===== config.mk =====
export PLATFORM = asap7
export DESIGN_NAME = piso_shift_tx_flat
export DESIGN_NICKNAME = d
export VERILOG_FILES = /design/src/rtl/piso_shift_tx_if.sv /design/src/rtl/piso_shift_tx.sv /design/src/flat_wrapper.sv
export SDC_FILE = /design/constraint.sdc
export NUM_CORES = 1
export LEC_CHECK = 0
export BUFFER_PORTS_ARGS = -buffer_cell BUFx2_ASAP7_75t_R
export CAP_MARGIN = 10
export CORE_MARGIN = 2
export CORE_UTILIZATION = 48
export CORNER = WC
export CTS_CLUSTER_DIAMETER = 10
export DETAILED_ROUTE_END_ITERATION = 8
export GPL_TIMING_DRIVEN = 0
export PLACE_DENSITY = 0.78
export SLEW_MARGIN = 15
export SYNTH_ARGS = -nofsm -noshare
export SYNTH_HDL_FRONTEND = slang
export SYNTH_SLANG_ARGS = --single-unit

===== constraint.sdc =====
# times in ps, capacitances in fF
create_clock -name clk -period 1050 [get_ports clk]
set_clock_uncertainty 10 [all_clocks]
set_input_delay 157.5 -clock clk [delete_from_list [all_inputs] [get_ports clk]]
set_output_delay 157.5 -clock clk [all_outputs]
set_load 1 [all_outputs]

===== src/rtl/piso_shift_tx_if.sv =====
// Load-side handshake and serial-side outputs of the PISO transmitter.
// The master drives words and the shift strobe; the slave (the transmitter) drives the serial stream.
interface piso_shift_tx_if #(
    parameter int WIDTH = 8
);
    logic [WIDTH-1:0] load_data;
    logic             load_valid;
    logic             load_ready;
    logic             shift_en;
    logic             ser_out;
    logic             ser_valid;
    logic             ser_last;
    logic             busy;

    modport master (
        output load_data, load_valid, shift_en,
        input  load_ready, ser_out, ser_valid, ser_last, busy
    );

    modport slave (
        input  load_data, load_valid, shift_en,
        output load_ready, ser_out, ser_valid, ser_last, busy
    );
endinterface


===== src/rtl/piso_shift_tx.sv =====
// Parallel-in serial-out transmitter: shifts WIDTH-bit words out MSB first, one bit per shift_en,
// with a one-word holding buffer so consecutive words stream without an idle bit slot.
module piso_shift_tx #(
    parameter int WIDTH = 8
) (
    input  logic           clk,
    input  logic           rst,
    piso_shift_tx_if.slave io
);
    localparam int CW = (WIDTH > 1) ? $clog2(WIDTH) : 1;
    localparam logic [CW-1:0] CNT_MAX = CW'(WIDTH - 1);

    typedef enum logic {
        IDLE,
        SHIFT
    } state_e;

    state_e           state_q, state_d;
    logic [WIDTH-1:0] shreg_q, shreg_d;
    logic [CW-1:0]    cnt_q, cnt_d;
    logic [WIDTH-1:0] hold_q, hold_d;
    logic             hold_full_q, hold_full_d;

    logic load_ready;
    logic xfer;
    logic word_done;

    assign load_ready = !rst && !hold_full_q;
    assign xfer       = io.load_valid && load_ready;
    // Edge on which the final bit of the current word is consumed.
    assign word_done  = (state_q == SHIFT) && io.shift_en && (cnt_q == '0);

    always_comb begin
        state_d     = state_q;
        shreg_d     = shreg_q;
        cnt_d       = cnt_q;
        hold_d      = hold_q;
        hold_full_d = hold_full_q;
        case (state_q)
            IDLE: begin
                if (xfer) begin
                    shreg_d = io.load_data;
                    cnt_d   = CNT_MAX;
                    state_d = SHIFT;
                end
            end
            SHIFT: begin
                if (io.shift_en) begin
                    if (cnt_q != '0) begin
                        shreg_d = {shreg_q[WIDTH-2:0], 1'b0};
                        cnt_d   = cnt_q - 1'b1;
                    end else if (hold_full_q) begin
                        shreg_d     = hold_q;
                        cnt_d       = CNT_MAX;
                        hold_full_d = 1'b0;
                    end else if (xfer) begin
                        // Same-edge load bypasses the buffer to keep the stream gapless.
                        shreg_d = io.load_data;
                        cnt_d   = CNT_MAX;
                    end else begin
                        state_d = IDLE;
                    end
                end
                if (xfer && !word_done) begin
                    hold_d      = io.load_data;
                    hold_full_d = 1'b1;
                end
            end
            default: state_d = IDLE;
        endcase
    end

    always_ff @(posedge clk) begin
        if (rst) begin
            state_q     <= IDLE;
            shreg_q     <= '0;
            cnt_q       <= '0;
            hold_q      <= '0;
            hold_full_q <= 1'b0;
        end else begin
            state_q     <= state_d;
            shreg_q     <= shreg_d;
            cnt_q       <= cnt_d;
            hold_q      <= hold_d;
            hold_full_q <= hold_full_d;
        end
    end

    assign io.load_ready = load_ready;
    assign io.ser_valid  = (state_q == SHIFT);
    assign io.ser_out    = (state_q == SHIFT) && shreg_q[WIDTH-1];
    assign io.ser_last   = (state_q == SHIFT) && (cnt_q == '0);
    assign io.busy       = (state_q == SHIFT) || hold_full_q;
endmodule

===== src/flat_wrapper.sv =====
// flat-port wrapper written by rule: the top's interface ports become plain ports
module piso_shift_tx_flat 
#(
    parameter int WIDTH = 8
)
  (clk, rst, io_load_data, io_load_valid, io_shift_en, io_load_ready, io_ser_out, io_ser_valid, io_ser_last, io_busy);
  piso_shift_tx_if #(.WIDTH(WIDTH)) io_i ();
  input  logic clk;
  input  logic rst;
  input wire logic [$bits(io_i.load_data)-1:0] io_load_data;
  input wire logic [$bits(io_i.load_valid)-1:0] io_load_valid;
  input wire logic [$bits(io_i.shift_en)-1:0] io_shift_en;
  output wire logic [$bits(io_i.load_ready)-1:0] io_load_ready;
  output wire logic [$bits(io_i.ser_out)-1:0] io_ser_out;
  output wire logic [$bits(io_i.ser_valid)-1:0] io_ser_valid;
  output wire logic [$bits(io_i.ser_last)-1:0] io_ser_last;
  output wire logic [$bits(io_i.busy)-1:0] io_busy;
  assign io_i.load_data = io_load_data;
  assign io_i.load_valid = io_load_valid;
  assign io_i.shift_en = io_shift_en;
  assign io_load_ready = io_i.load_ready;
  assign io_ser_out = io_i.ser_out;
  assign io_ser_valid = io_i.ser_valid;
  assign io_ser_last = io_i.ser_last;
  assign io_busy = io_i.busy;
  piso_shift_tx #(.WIDTH(WIDTH)) u_core (.clk(clk), .rst(rst), .io(io_i));
endmodule

### Yosys cells after proc, flatten, opt, wreduce, memory -nomap -nowiden

Cells that the tools add are included.

| storage, ports and cells | value |
|---|---|
| register bits | 21 |
| input port bits | 12 |
| logic and storage cells | 43 |

| cells by class | value |
|---|---|
| add/sub/neg operators | 1 |
| equality and inequality tests | 2 |
| muxes and demuxes | 18 |
| bitwise gates (word level) | 1 |
| reduce and logical (&&, ||, !) cells | 16 |

Operators by type and width:

| operator | count |
|---|---|
| $mux W8 | 4 |
| $pmux W8 S2 | 1 |
| $mux W3 | 4 |
| $logic_and A1 B1 Y1 | 7 |
| $mux W1 | 7 |
| $pmux W3 S2 | 1 |
| $ne A2 B2 Y1 const B | 2 |
| $logic_not A1 Y1 | 3 |
| $logic_not A3 Y1 | 1 |
| $reduce_and A3 Y1 | 1 |
| $reduce_bool A3 Y1 | 1 |
| $sub A3 B1 Y3 const B | 1 |
| $pmux W1 S2 | 1 |
| $reduce_and A2 Y1 | 1 |
| $reduce_bool A2 Y1 | 1 |
| $logic_or A1 B1 Y1 | 1 |
| $not A1 Y1 | 1 |

### Depth between registers and ports, before layout

Gate-level depths: netlist of the first run.

| depth | value |
|---|---|
| depth after elaboration | 8 |
| mapped depth | 10 |
| depth with buffers taken out | 5 |

### Worst setup path after synthesis of the first run

OpenSTA, ideal clock, no wires.

| path | value |
|---|---|
| path type | input port to flip-flop |
| start point | input io_load_valid |
| end point | register u_core.hold_q[5] |
| setup time | 26.8 ps |
| arrival time | 426.8 ps |
| required time | 1013.2 ps |
| slack | 586.3 ps |
| stages on the path | 9 |
| cell sequence | NAND2x2 OR2x2 BUFx6f OR3x1 BUFx6f BUFx12f NAND2x1 OA211x2 BUFx6f |

| on the way | value |
|---|---|
| longest elaborated chain between the ends | 3 |

RTL lines:

| what | line | RTL |
|---|---|---|
| start: declaration | flat_wrapper.sv:11 | `input wire logic [$bits(io_i.load_valid)-1:0] io_load_valid;` |
| $logic_and A1 B1 Y1 | piso_shift_tx.sv:29 | `assign xfer = io.load_valid && load_ready;` |
| $logic_and A1 B1 Y1 | piso_shift_tx.sv:64 | `if (xfer && !word_done) begin` |
| $reduce_and A2 Y1 (no source line) | - |  |
| end signal: assignment | piso_shift_tx.sv:84 | `hold_q <= hold_d;` |
| end: declaration | piso_shift_tx.sv:21 | `logic [WIDTH-1:0] hold_q, hold_d;` |

Every way passes these cells.
A chain may end at the register's enable or synchronous reset.

### Final worst setup path of the first run

| path | value |
|---|---|
| start point | input rst |
| end point | output io_load_ready |

| on the way | value |
|---|---|
| longest elaborated chain between the ends | 2 |

RTL lines:

| what | line | RTL |
|---|---|---|
| start: declaration | flat_wrapper.sv:9 | `input logic rst;` |
| $logic_not A1 Y1 | piso_shift_tx.sv:28 | `assign load_ready = !rst && !hold_full_q;` |
| $logic_and A1 B1 Y1 | piso_shift_tx.sv:28 |  |
| end: declaration | flat_wrapper.sv:13 | `output wire logic [$bits(io_i.load_ready)-1:0] io_load_ready;` |

Every way passes these cells.

==> results of run 1 <==
## path summary, 6_finish.rpt
check / endpoint / slack (ps) / startpoint
max: io_load_ready / 522 / rst
min: u_core.shreg_q[0] / 95 / u_core.shreg_q[0]
max reg2reg: u_core.hold_q[5] / 607 / u_core.hold_full_q
min reg2reg: u_core.shreg_q[0] / 95 / u_core.shreg_q[0]
## registers in the layout, summed over array words and instances, names as in the netlist
signal / cells
u_core.io.ser_valid: 1
u_core.hold_q: 8
u_core.shreg_q: 8
u_core.hold_full_q: 1
u_core.cnt_q: 3
## cells by family (layout without fill, tap and decap cells)
family | after synthesis | count (layout) | share of synthesized area
compound gates | 54 | 54 | 0.315
buf+inv | 30 | 50 | 0.156
flops | 21 | 21 | 0.317
simple gates | 45 | 45 | 0.212
## placed cells by master, fill, tap and decap left out, types with 3 or more instances in the layout
cell	count
BUFx2	26
DFFHQNx1	21
NAND2x1	16
OA211x2	14
BUFx6f	11
AO21x1	11
AOI21x1	9
INVx1	8
NOR2x1	8
AND2x2	7
OA21x2	6
OR2x2	6
OAI21x1	4
AO32x1	4
AND3x1	3
AO221x1	3
## metrics by stage
stage          area (um^2)  setup WS, ps  hold slack, ps   util  instances
3_5_place_dp          21.8           522            95.3  0.585        210
6_report              22.2           522            94.6  0.597        214
3_3_place_gp          21.8           527            94.7  0.585        210
4_1_cts               22.2           523            94.7  0.597        214
2_1_floorplan         19.3           586            88.7      -        150
5_1_grt               22.2           512            99.0  0.597        214
## area by class of cell
type                    count  area [um^2]  area share
repair buffers             16         1.17      0.0525
flip-flops and latches     21         6.12       0.276
inverters                   8        0.350      0.0158
plain buffers              22         2.67       0.120
multi-input cells          99         10.2       0.459
clock buffers               4        0.423      0.0190
well taps                  44         1.28      0.0578
## metal layers
metal | up-vias | track usage | routed length, um
M1 | 554 | - | -
M2 | 783 | 0.0896 | 148
M3 | 73 | 0.0879 | 181
M4 | 9 | 0.0199 | 32
M5 | 0 | 0.00834 | 8
M6 | 0 | 0 | 0
M7 | - | 0 | 0
## report_power, final
| part | total [W] | internal (W) | switching [W] | leakage [nW] |
|---|---|---|---|---|
| Sequential | 0.0000224 | 0.0000210 | 0.00000138 | 57.0 |
| Clock | 0.0000113 | 0.00000544 | 0.00000587 | 7.07 |
| Combinational | 0.0000169 | 0.00000883 | 0.00000784 | 235 |
| Total | 0.0000506 | 0.0000352 | 0.0000151 | 299 |
## worst max-delay path: cells and delay by family
family                 cells  cell delay, ps
buffers and inverters      4             163
and+or+nand+nor            1              39
==> results_dict.tcl, run 1 <==
set metrics [dict create \
    cp_cell_sequence "BUFx2, INVx1, BUFx2, AND2x2, BUFx2" \
    yosys.area.top_type "DFFHQNx1" \
    netlist_top_cells_area "DFFHQNx1, OA211x2, BUFx6f" \
    vdd_drop_max_mv 0.748 \
    worst_path_most_repeated_cell "BUFx2" \
    cts_buffer_depth 2 \
    ios 17 \
    rows 22 \
    grt_overflow 0 \
    insertion_delay_ps 71 \
    grt_pass1_wl_um 611 \
    grt_use_total 0.0426 \
    synth_seq_cells 21 \
    post_cts_resized 0 \
    drtPass1Iterations 2 \
    holdBufCountCts 0 \
    r2r_cells 10 \
    critPathLaunchType "primary input" \
    clk_pin_slew_ps 56 \
    async_flop_share 0 \
    detail_route.iter0.violations 13 \
    tightest_slew_ps 138 \
    cts.sinks 21 \
    clock.fmax_ghz 1.90 \
    cp.required_ps 883 \
    synth_area_per_cell_um2 0.129 \
    coreArea_um2 37.2 \
    vias 1419 \
    synthDistinctLibCells 26 \
    critical-path-max-stage-delay_ps 62 \
    cts_tree "done" \
    htree_levels 1 \
    routedWlPerCell_um 1.74 \
    synth_nets 162 \
    cp_slowest_cell "BUFx2" \
    rsz0062_at_grt "no" \
    finalCritPeriodShare 0.502 \
    setup_viol 0 \
    seq_area_frac_synth 0.317 \
    start_util 0.520 \
    drv_cap 0 \
    netlist_area_um2 19.3 \
    synth_top_area_frac 0.317 \
    yosysWarnings 1 \
    path_max_fanout 10 \
    port_buffers 16 \
    powerDensity_nw_per_um2 2280 \
    worstHoldPathCells 2 \
    die_area_um2 107 \
    finalHoldViolCount 0 \
    fp.dieH_um 10.3 \
    globalplace.congestion 0.504 \
    via_per_inst 6.63 \
    drc 0 \
    grt_max_degree 13 \
    critPathKind "in2out" \
    status "completed" \
    drive_gt1_frac 0.471 \
    synth.top_cells.by_count "DFFHQNx1, NAND2x1, OA211x2, AO21x1, BUFx6f" \
    tns_ps 0 \
    endpoint_kind "output pin" \
    post-dp-hpwl_um 280 \
    die_w_um 10.3 \
    antenna_left 0 \
    antenna_cells 0 \
    slew_headroom 0.570 \
    synthFlopType "DFFHQNx1" \
    grt_pass1_vias 1325 \
    cts_buffers 3 \
    fin_total_pwr_w 0.0000506 \
    yosysMostFrequentCell "DFFHQNx1" \
    clockRootBuffer "BUFx2" \
    min_path_type "reg2reg" \
    cp.arrival_ps 360 \
    wirelength_um 372 \
    fillers 217 \
    final_nets 183 \
    fin_crit_ps 528 \
    post-cts-setup-buffers 0 \
    leakage_nw 299 \
    synthCells 150 \
    report.final.slew_viol_count 0 \
    synthToLayoutAreaGrowth_pct 14.9 \
]
(Power assumes the default switching activity.)
==> inputs of run 2 (changes only) <==
Settings changed: PLACE_DENSITY 0.78 to 0.81.
Clock period 1050 ps to 420 ps, I/O delays scaled along.
==> run 2 against run 1 <==
Effect of this change:
- global-route usage grew 0.30 points
- hold slack lost 71 ps
- combinational power grew to 2.7 times the previous value
- via count shrank 0.42%
- count of clock-buffer cells in the layout is the same
- setup slack lost 510 ps
- sequential cell count is the same
- largest power group unchanged
- highest routed layer unchanged
==> results_dict.tcl, run 2 (same netlist as run 1, synthesis figures left out) <==
set metrics [dict create \
    grt_overflow 0 \
    report.final.slew_viol_count 0 \
    die_area_um2 107 \
    finalHoldViolCount 0 \
    cp.required_ps 470 \
    coreArea_um2 37.2 \
    finalCritPeriodShare 0.971 \
    leakage_nw 315 \
    worst_path_most_repeated_cell "BUFx6f" \
    holdBufCountCts 0 \
    via_per_inst 6.28 \
    path_max_fanout 10 \
    status "completed" \
    vias 1413 \
    rsz0062_at_grt "no" \
    min_path_type "in2reg" \
    drive_gt1_frac 0.514 \
    setup_viol 0 \
    htree_levels 1 \
    vdd_drop_max_mv 1.57 \
    detail_route.iter0.violations 23 \
    postLayoutCoreUtil 0.621 \
    cts_tree "done" \
    ios 17 \
    grt_use_total 0.0456 \
    port_buffers 16 \
    cts_buffer_depth 2 \
    clockRootBuffer "BUFx2" \
    fp.dieH_um 10.3 \
    power_frac_seq 0.432 \
    grt_pass1_vias 1316 \
    comb_power_share 0.350 \
    tightest_slew_ps 135 \
    fin_crit_ps 408 \
    endpoint_kind "flop" \
    critPathKind "reg2reg" \
    cp.arrival_ps 458 \
    routedWlPerCell_um 1.76 \
    p_int_w 0.0000898 \
    antenna_cells 0 \
    drv_cap 0 \
    synthToLayoutAreaGrowth_pct 19.6 \
    cts_buffers 3 \
    critPathLaunchType "flop" \
    grt_pass1_wl_um 642 \
    drtPass1Iterations 2 \
    wirelength_um 395 \
    final_common_cell "BUFx2" \
    globalplace.congestion 0.491 \
    clock.fmax_ghz 2.45 \
    critical-path-max-stage-delay_ps 90 \
    clk_pin_slew_ps 58 \
    power.switching_w 0.0000388 \
    cts.sinks 21 \
    slew_headroom 0.578 \
    insertion_delay_ps 71 \
    reg_top3 "u_core.hold_q (8), u_core.shreg_q (8), u_core.cnt_q (3)" \
    drc 0 \
    grt_max_degree 13 \
    die_w_um 10.3 \
    final_nets 194 \
    cp_slowest_cell "DFFHQNx1" \
    dp_slack_ps -21.1 \
    mostFrequentLayoutCells "BUFx2, DFFHQNx1, NAND2x1, OA211x2, AO21x1" \
    powerDensity_nw_per_um2 5570 \
    sw_frac_of_total 0.301 \
    antenna_left 0 \
    post-dp-hpwl_um 281 \
    pwr-share-clk 0.218 \
    cp_cell_sequence "BUFx6f, NAND2x2, OR2x6, OR3x1, BUFx6f, BUFx12f, NAND2x1, OA211x2, BUFx6f" \
    start_util 0.520 \
    rows 22 \
    layout_setup_ws_ps 12.0 \
]
[run 2: cell type report]
type                            instances  area [um^2]
Inverter                                8        0.365
Sequential cell                        21         6.12
Tap cell                               44         1.28
Timing Repair Buffer                   28         2.04
Buffer                                 21         2.55
Multi-Input combinational cell         99         10.3
Fill cell                             196         14.1
Clock buffer                            4        0.423
[run 2: layer usage]
metal / vias up / share of wire / GRT usage / wire (um)
M1: 576 / - / - / -
M2: 740 / 0.38 / 0.0989 / 149
M6: 0 / 0 / 0 / 0
M4: 12 / 0.10 / 0.0207 / 40
M3: 85 / 0.49 / 0.0907 / 194
M7: - / 0 / 0 / 0
M5: 0 / 0.025 / 0.0106 / 10
[run 2: worst max-delay path, delay by kind of cell, from the launching register on]
| kind | cells | cell delay [ps] |
|---|---|---|
| DFF | 1 | 90 |
| buffers and inverters | 4 | 124 |
| AOI/OAI and AO/OA | 1 | 43 |
| and+or+nand+nor | 4 | 126 |
[run 2: path summary, 6_finish.rpt]
kind / start / slack (ps) / end / depth (start not counted)
worst max-delay path: u_core.hold_full_q / 12 / u_core.hold_q[6] / 9
worst min-delay path: io_load_valid / 23 / u_core.io.ser_valid / 3
worst max register to register: u_core.hold_full_q / 12 / u_core.hold_q[6] / 9
worst min register to register: u_core.shreg_q[6] / 94 / u_core.shreg_q[6] / 2
[run 2: what timing repair did]
action                     in CTS  in global routing
gates resized for setup         1                  3
setup endpoints to repair      10                  7
pin swaps                       0                  1
setup buffers                   3                  9
[run 2: power groups by stage]
| stage | combinational, W | sequential, W | clock, W |
|---|---|---|---|
| floorplan | 0.0000351 | 0.0000575 | 0 |
| global placement | 0.0000412 | 0.0000578 | 0 |
| detailed placement | 0.0000419 | 0.0000580 | 0 |
| CTS | 0.0000429 | 0.0000557 | 0.0000288 |
| global route | 0.0000471 | 0.0000560 | 0.0000298 |
| finish | 0.0000451 | 0.0000556 | 0.0000281 |
[run 2: metrics by stage]
stage / hold WS [ps] / TNS (ps) / cells / total power (W) / area [um^2]
after floorplan: 65.4 / 0 / 150 / 0.0000925 / 19.3
after global placement: 93.9 / -35.8 / 210 / 0.0000990 / 21.8
after detailed placement: 94.4 / -50.2 / 210 / 0.0000998 / 21.8
after CTS: 21.5 / 0 / 216 / 0.000127 / 22.4
after global routing: 19.3 / 0 / 225 / 0.000133 / 23.1
final: 23.1 / 0 / 225 / 0.000129 / 23.1
==> inputs of run 3 (changes only) <==
Settings changed: ABC_AREA set to 1.
==> run 3 against run 2 <==
Effect of this change:
- largest power group unchanged
- die area up 4.5%
- highest routed layer unchanged
- synthesized area up 7.3%
- register-to-register slack better by 11 ps
==> results_dict.tcl, run 3 <==
set metrics [dict create \
    status "completed" \
    min_path_type "in2reg" \
    critPathLaunchType "flop" \
    p_int_w 0.0000777 \
    yosysMostFrequentCell "NAND2x1" \
    synth_top_area_frac 0.295 \
    antenna_left 0 \
    sw_frac_of_total 0.359 \
    synth_seq_cells 21 \
    cp_cell_sequence "NAND2x2, NOR2x2, BUFx6f, NAND2x2, INVx1, BUFx3" \
    stdcell_area_um2 24.1 \
    report.final.slew_viol_count 0 \
    postLayoutCoreUtil 0.600 \
    fp.dieH_um 10.6 \
    die_w_um 10.6 \
    worst_path_most_repeated_cell "NAND2x2" \
    use_m4 0.0134 \
    grt_pass1_wl_um 672 \
    cp.arrival_ps 332 \
    yosys.area.top_type "DFFHQNx1" \
    detail_route.iter0.violations 32 \
    leakage_nw 281 \
    power_frac_seq 0.443 \
    grt_pass1_vias 1477 \
    finalCritPeriodShare 0.963 \
    synthFlopType "DFFHQNx1" \
    critPathKind "reg2out" \
    clk_pin_slew_ps 59 \
    synthToLayoutAreaGrowth_pct 16.4 \
    reg_top3 "u_core.hold_q (8), u_core.shreg_q (8), u_core.cnt_q (3)" \
    drv_cap 0 \
    port_buffers 16 \
    fin_total_pwr_w 0.000122 \
    routedWlPerCell_um 1.70 \
    cp.required_ps 347 \
    setup_viol 0 \
    seq_area_frac_synth 0.295 \
    start_util 0.516 \
    path_max_fanout 2 \
    cts_buffer_depth 2 \
    yosysWarnings 1 \
    layout_setup_ws_ps 15.4 \
    comb_power_share 0.369 \
    synth_area_per_cell_um2 0.121 \
    wirelength_um 416 \
    drc 0 \
    fin_cells 244 \
    holdBufCountCts 0 \
    grt_max_degree 12 \
    power.switching_w 0.0000438 \
    globalplace.congestion 0.509 \
    placed_cell_area_um2 23.3 \
    pwr-share-clk 0.188 \
    netlist_top_cells_area "DFFHQNx1, AOI21x1, NAND2x1" \
    antenna_cells 0 \
    drtPass1Iterations 2 \
    cts_buffers 3 \
    cts.sinks 21 \
    powerDensity_nw_per_um2 5040 \
    netlist_area_um2 20.7 \
    synth.top_cells.by_count "NAND2x1, AOI21x1, DFFHQNx1, NOR2x1" \
    die_area_um2 112 \
    grt_overflow 0 \
    vdd_drop_max_mv 1.79 \
    clockRootBuffer "BUFx2" \
    post-dp-hpwl_um 316 \
    critical-path-max-stage-delay_ps 106 \
    mostFrequentLayoutCells "BUFx2, NAND2x1, AOI21x1, DFFHQNx1, NOR2x1" \
    final_nets 211 \
    rows 23 \
    clock.fmax_ghz 2.47 \
    synthCells 171 \
    dp_slack_ps 28.2 \
    synthDistinctLibCells 21 \
    dp.cells 233 \
    cp_slowest_cell "DFFHQNx1" \
    synth_nets 183 \
    busiest_layer "M3" \
    ios 17 \
    drive_gt1_frac 0.333 \
    use_m3 0.102 \
    coreArea_um2 40.2 \
    finalHoldViolCount 0 \
    cts_tree "done" \
    slew_headroom 0.714 \
    fin_crit_ps 405 \
    via_per_inst 6.28 \
    insertion_delay_ps 73 \
    vias 1532 \
    final_common_cell "BUFx2" \
    async_flop_share 0 \
    endpoint_kind "output pin" \
    htree_levels 1 \
    grt_use_total 0.0464 \
    tightest_slew_ps 91.5 \
    gr-usage-m2 0.0902 \
]
==> run 3: cell count changes after synthesis, moves of 6 or more <==
cell	previous run	this run
AND3x1	3	10
AOI21x1	9	25
BUFx6f	11	3
NAND2x1	16	27
NOR2x1	8	17
OA211x2	14	1
OA21x2	6	15
OR2x2	6	0
==> run 3: worst max-delay path, delay by kind of cell, from the launching register on <==
family	cells	cell delay, ps
buffers and inverters	3	78
flip-flops	1	106
AND/OR/NAND/NOR	3	75
==> run 3: metrics by stage <==
step	hold slack (ps)	TNS, ps
after global placement	87.7	0
after CTS	26.4	0
after detailed placement	90.9	0
after floorplan	82.3	0
final	27.0	0
after global routing	23.8	-0.463
==> run 3: area by class of cell <==
cell class                 instances  area (um^2)
inverter                          13        0.642
timing repair buffer              23         1.71
sequential                        21         6.12
buffer                            10         1.14
multi-input combinational        127         12.9
tap                               46         1.34
fill                             230         16.1
clock buffer                       4        0.292
==> run 3: repair_timing <==
item | 4_1_cts | 5_1_grt
gates resized for setup | 0 | 3
endpoints found under the hold margin | 0 | 0
endpoints found under the setup margin | 1 | 5
pin swaps | 1 | 1
setup buffers | 5 | 2
==> run 3: worst paths after layout <==
kind | startpoint | end | slack, ps | cells past startpoint
hold / removal | io_load_data[3] | u_core.shreg_q[3] | 27 | 4
setup / recovery | u_core.cnt_q[0] | io_ser_last | 15 | 6
setup reg to reg | u_core.cnt_q[2] | u_core.shreg_q[4] | 23 | 8
hold reg to reg | u_core.shreg_q[3] | u_core.shreg_q[3] | 90 | 2
==> run 3: metal layers <==
metal  part of all wire  wire (um)
M2                 0.34        143
M5                0.043         18
M7                    0          0
M3                 0.54        225
M6                    0          0
M4                0.070         29
==> run 3: power by group through the flow <==
| stage | Combinational (W) | Clock (W) | Sequential (W) |
|---|---|---|---|
| final | 0.0000449 | 0.0000229 | 0.0000540 |
| after global routing | 0.0000468 | 0.0000247 | 0.0000543 |
| after CTS | 0.0000437 | 0.0000226 | 0.0000539 |
| after detailed placement | 0.0000413 | 0 | 0.0000565 |
| after global placement | 0.0000407 | 0 | 0.0000564 |
| after floorplan | 0.0000349 | 0 | 0.0000560 |
==> run 3: cell families after synthesis <==
group | after synthesis | synth area share
buffers and inverters | 23 | 0.0857
AO/OA/AOI/OAI | 65 | 0.334
AND/OR/NAND/NOR | 62 | 0.285
flip-flops | 21 | 0.295
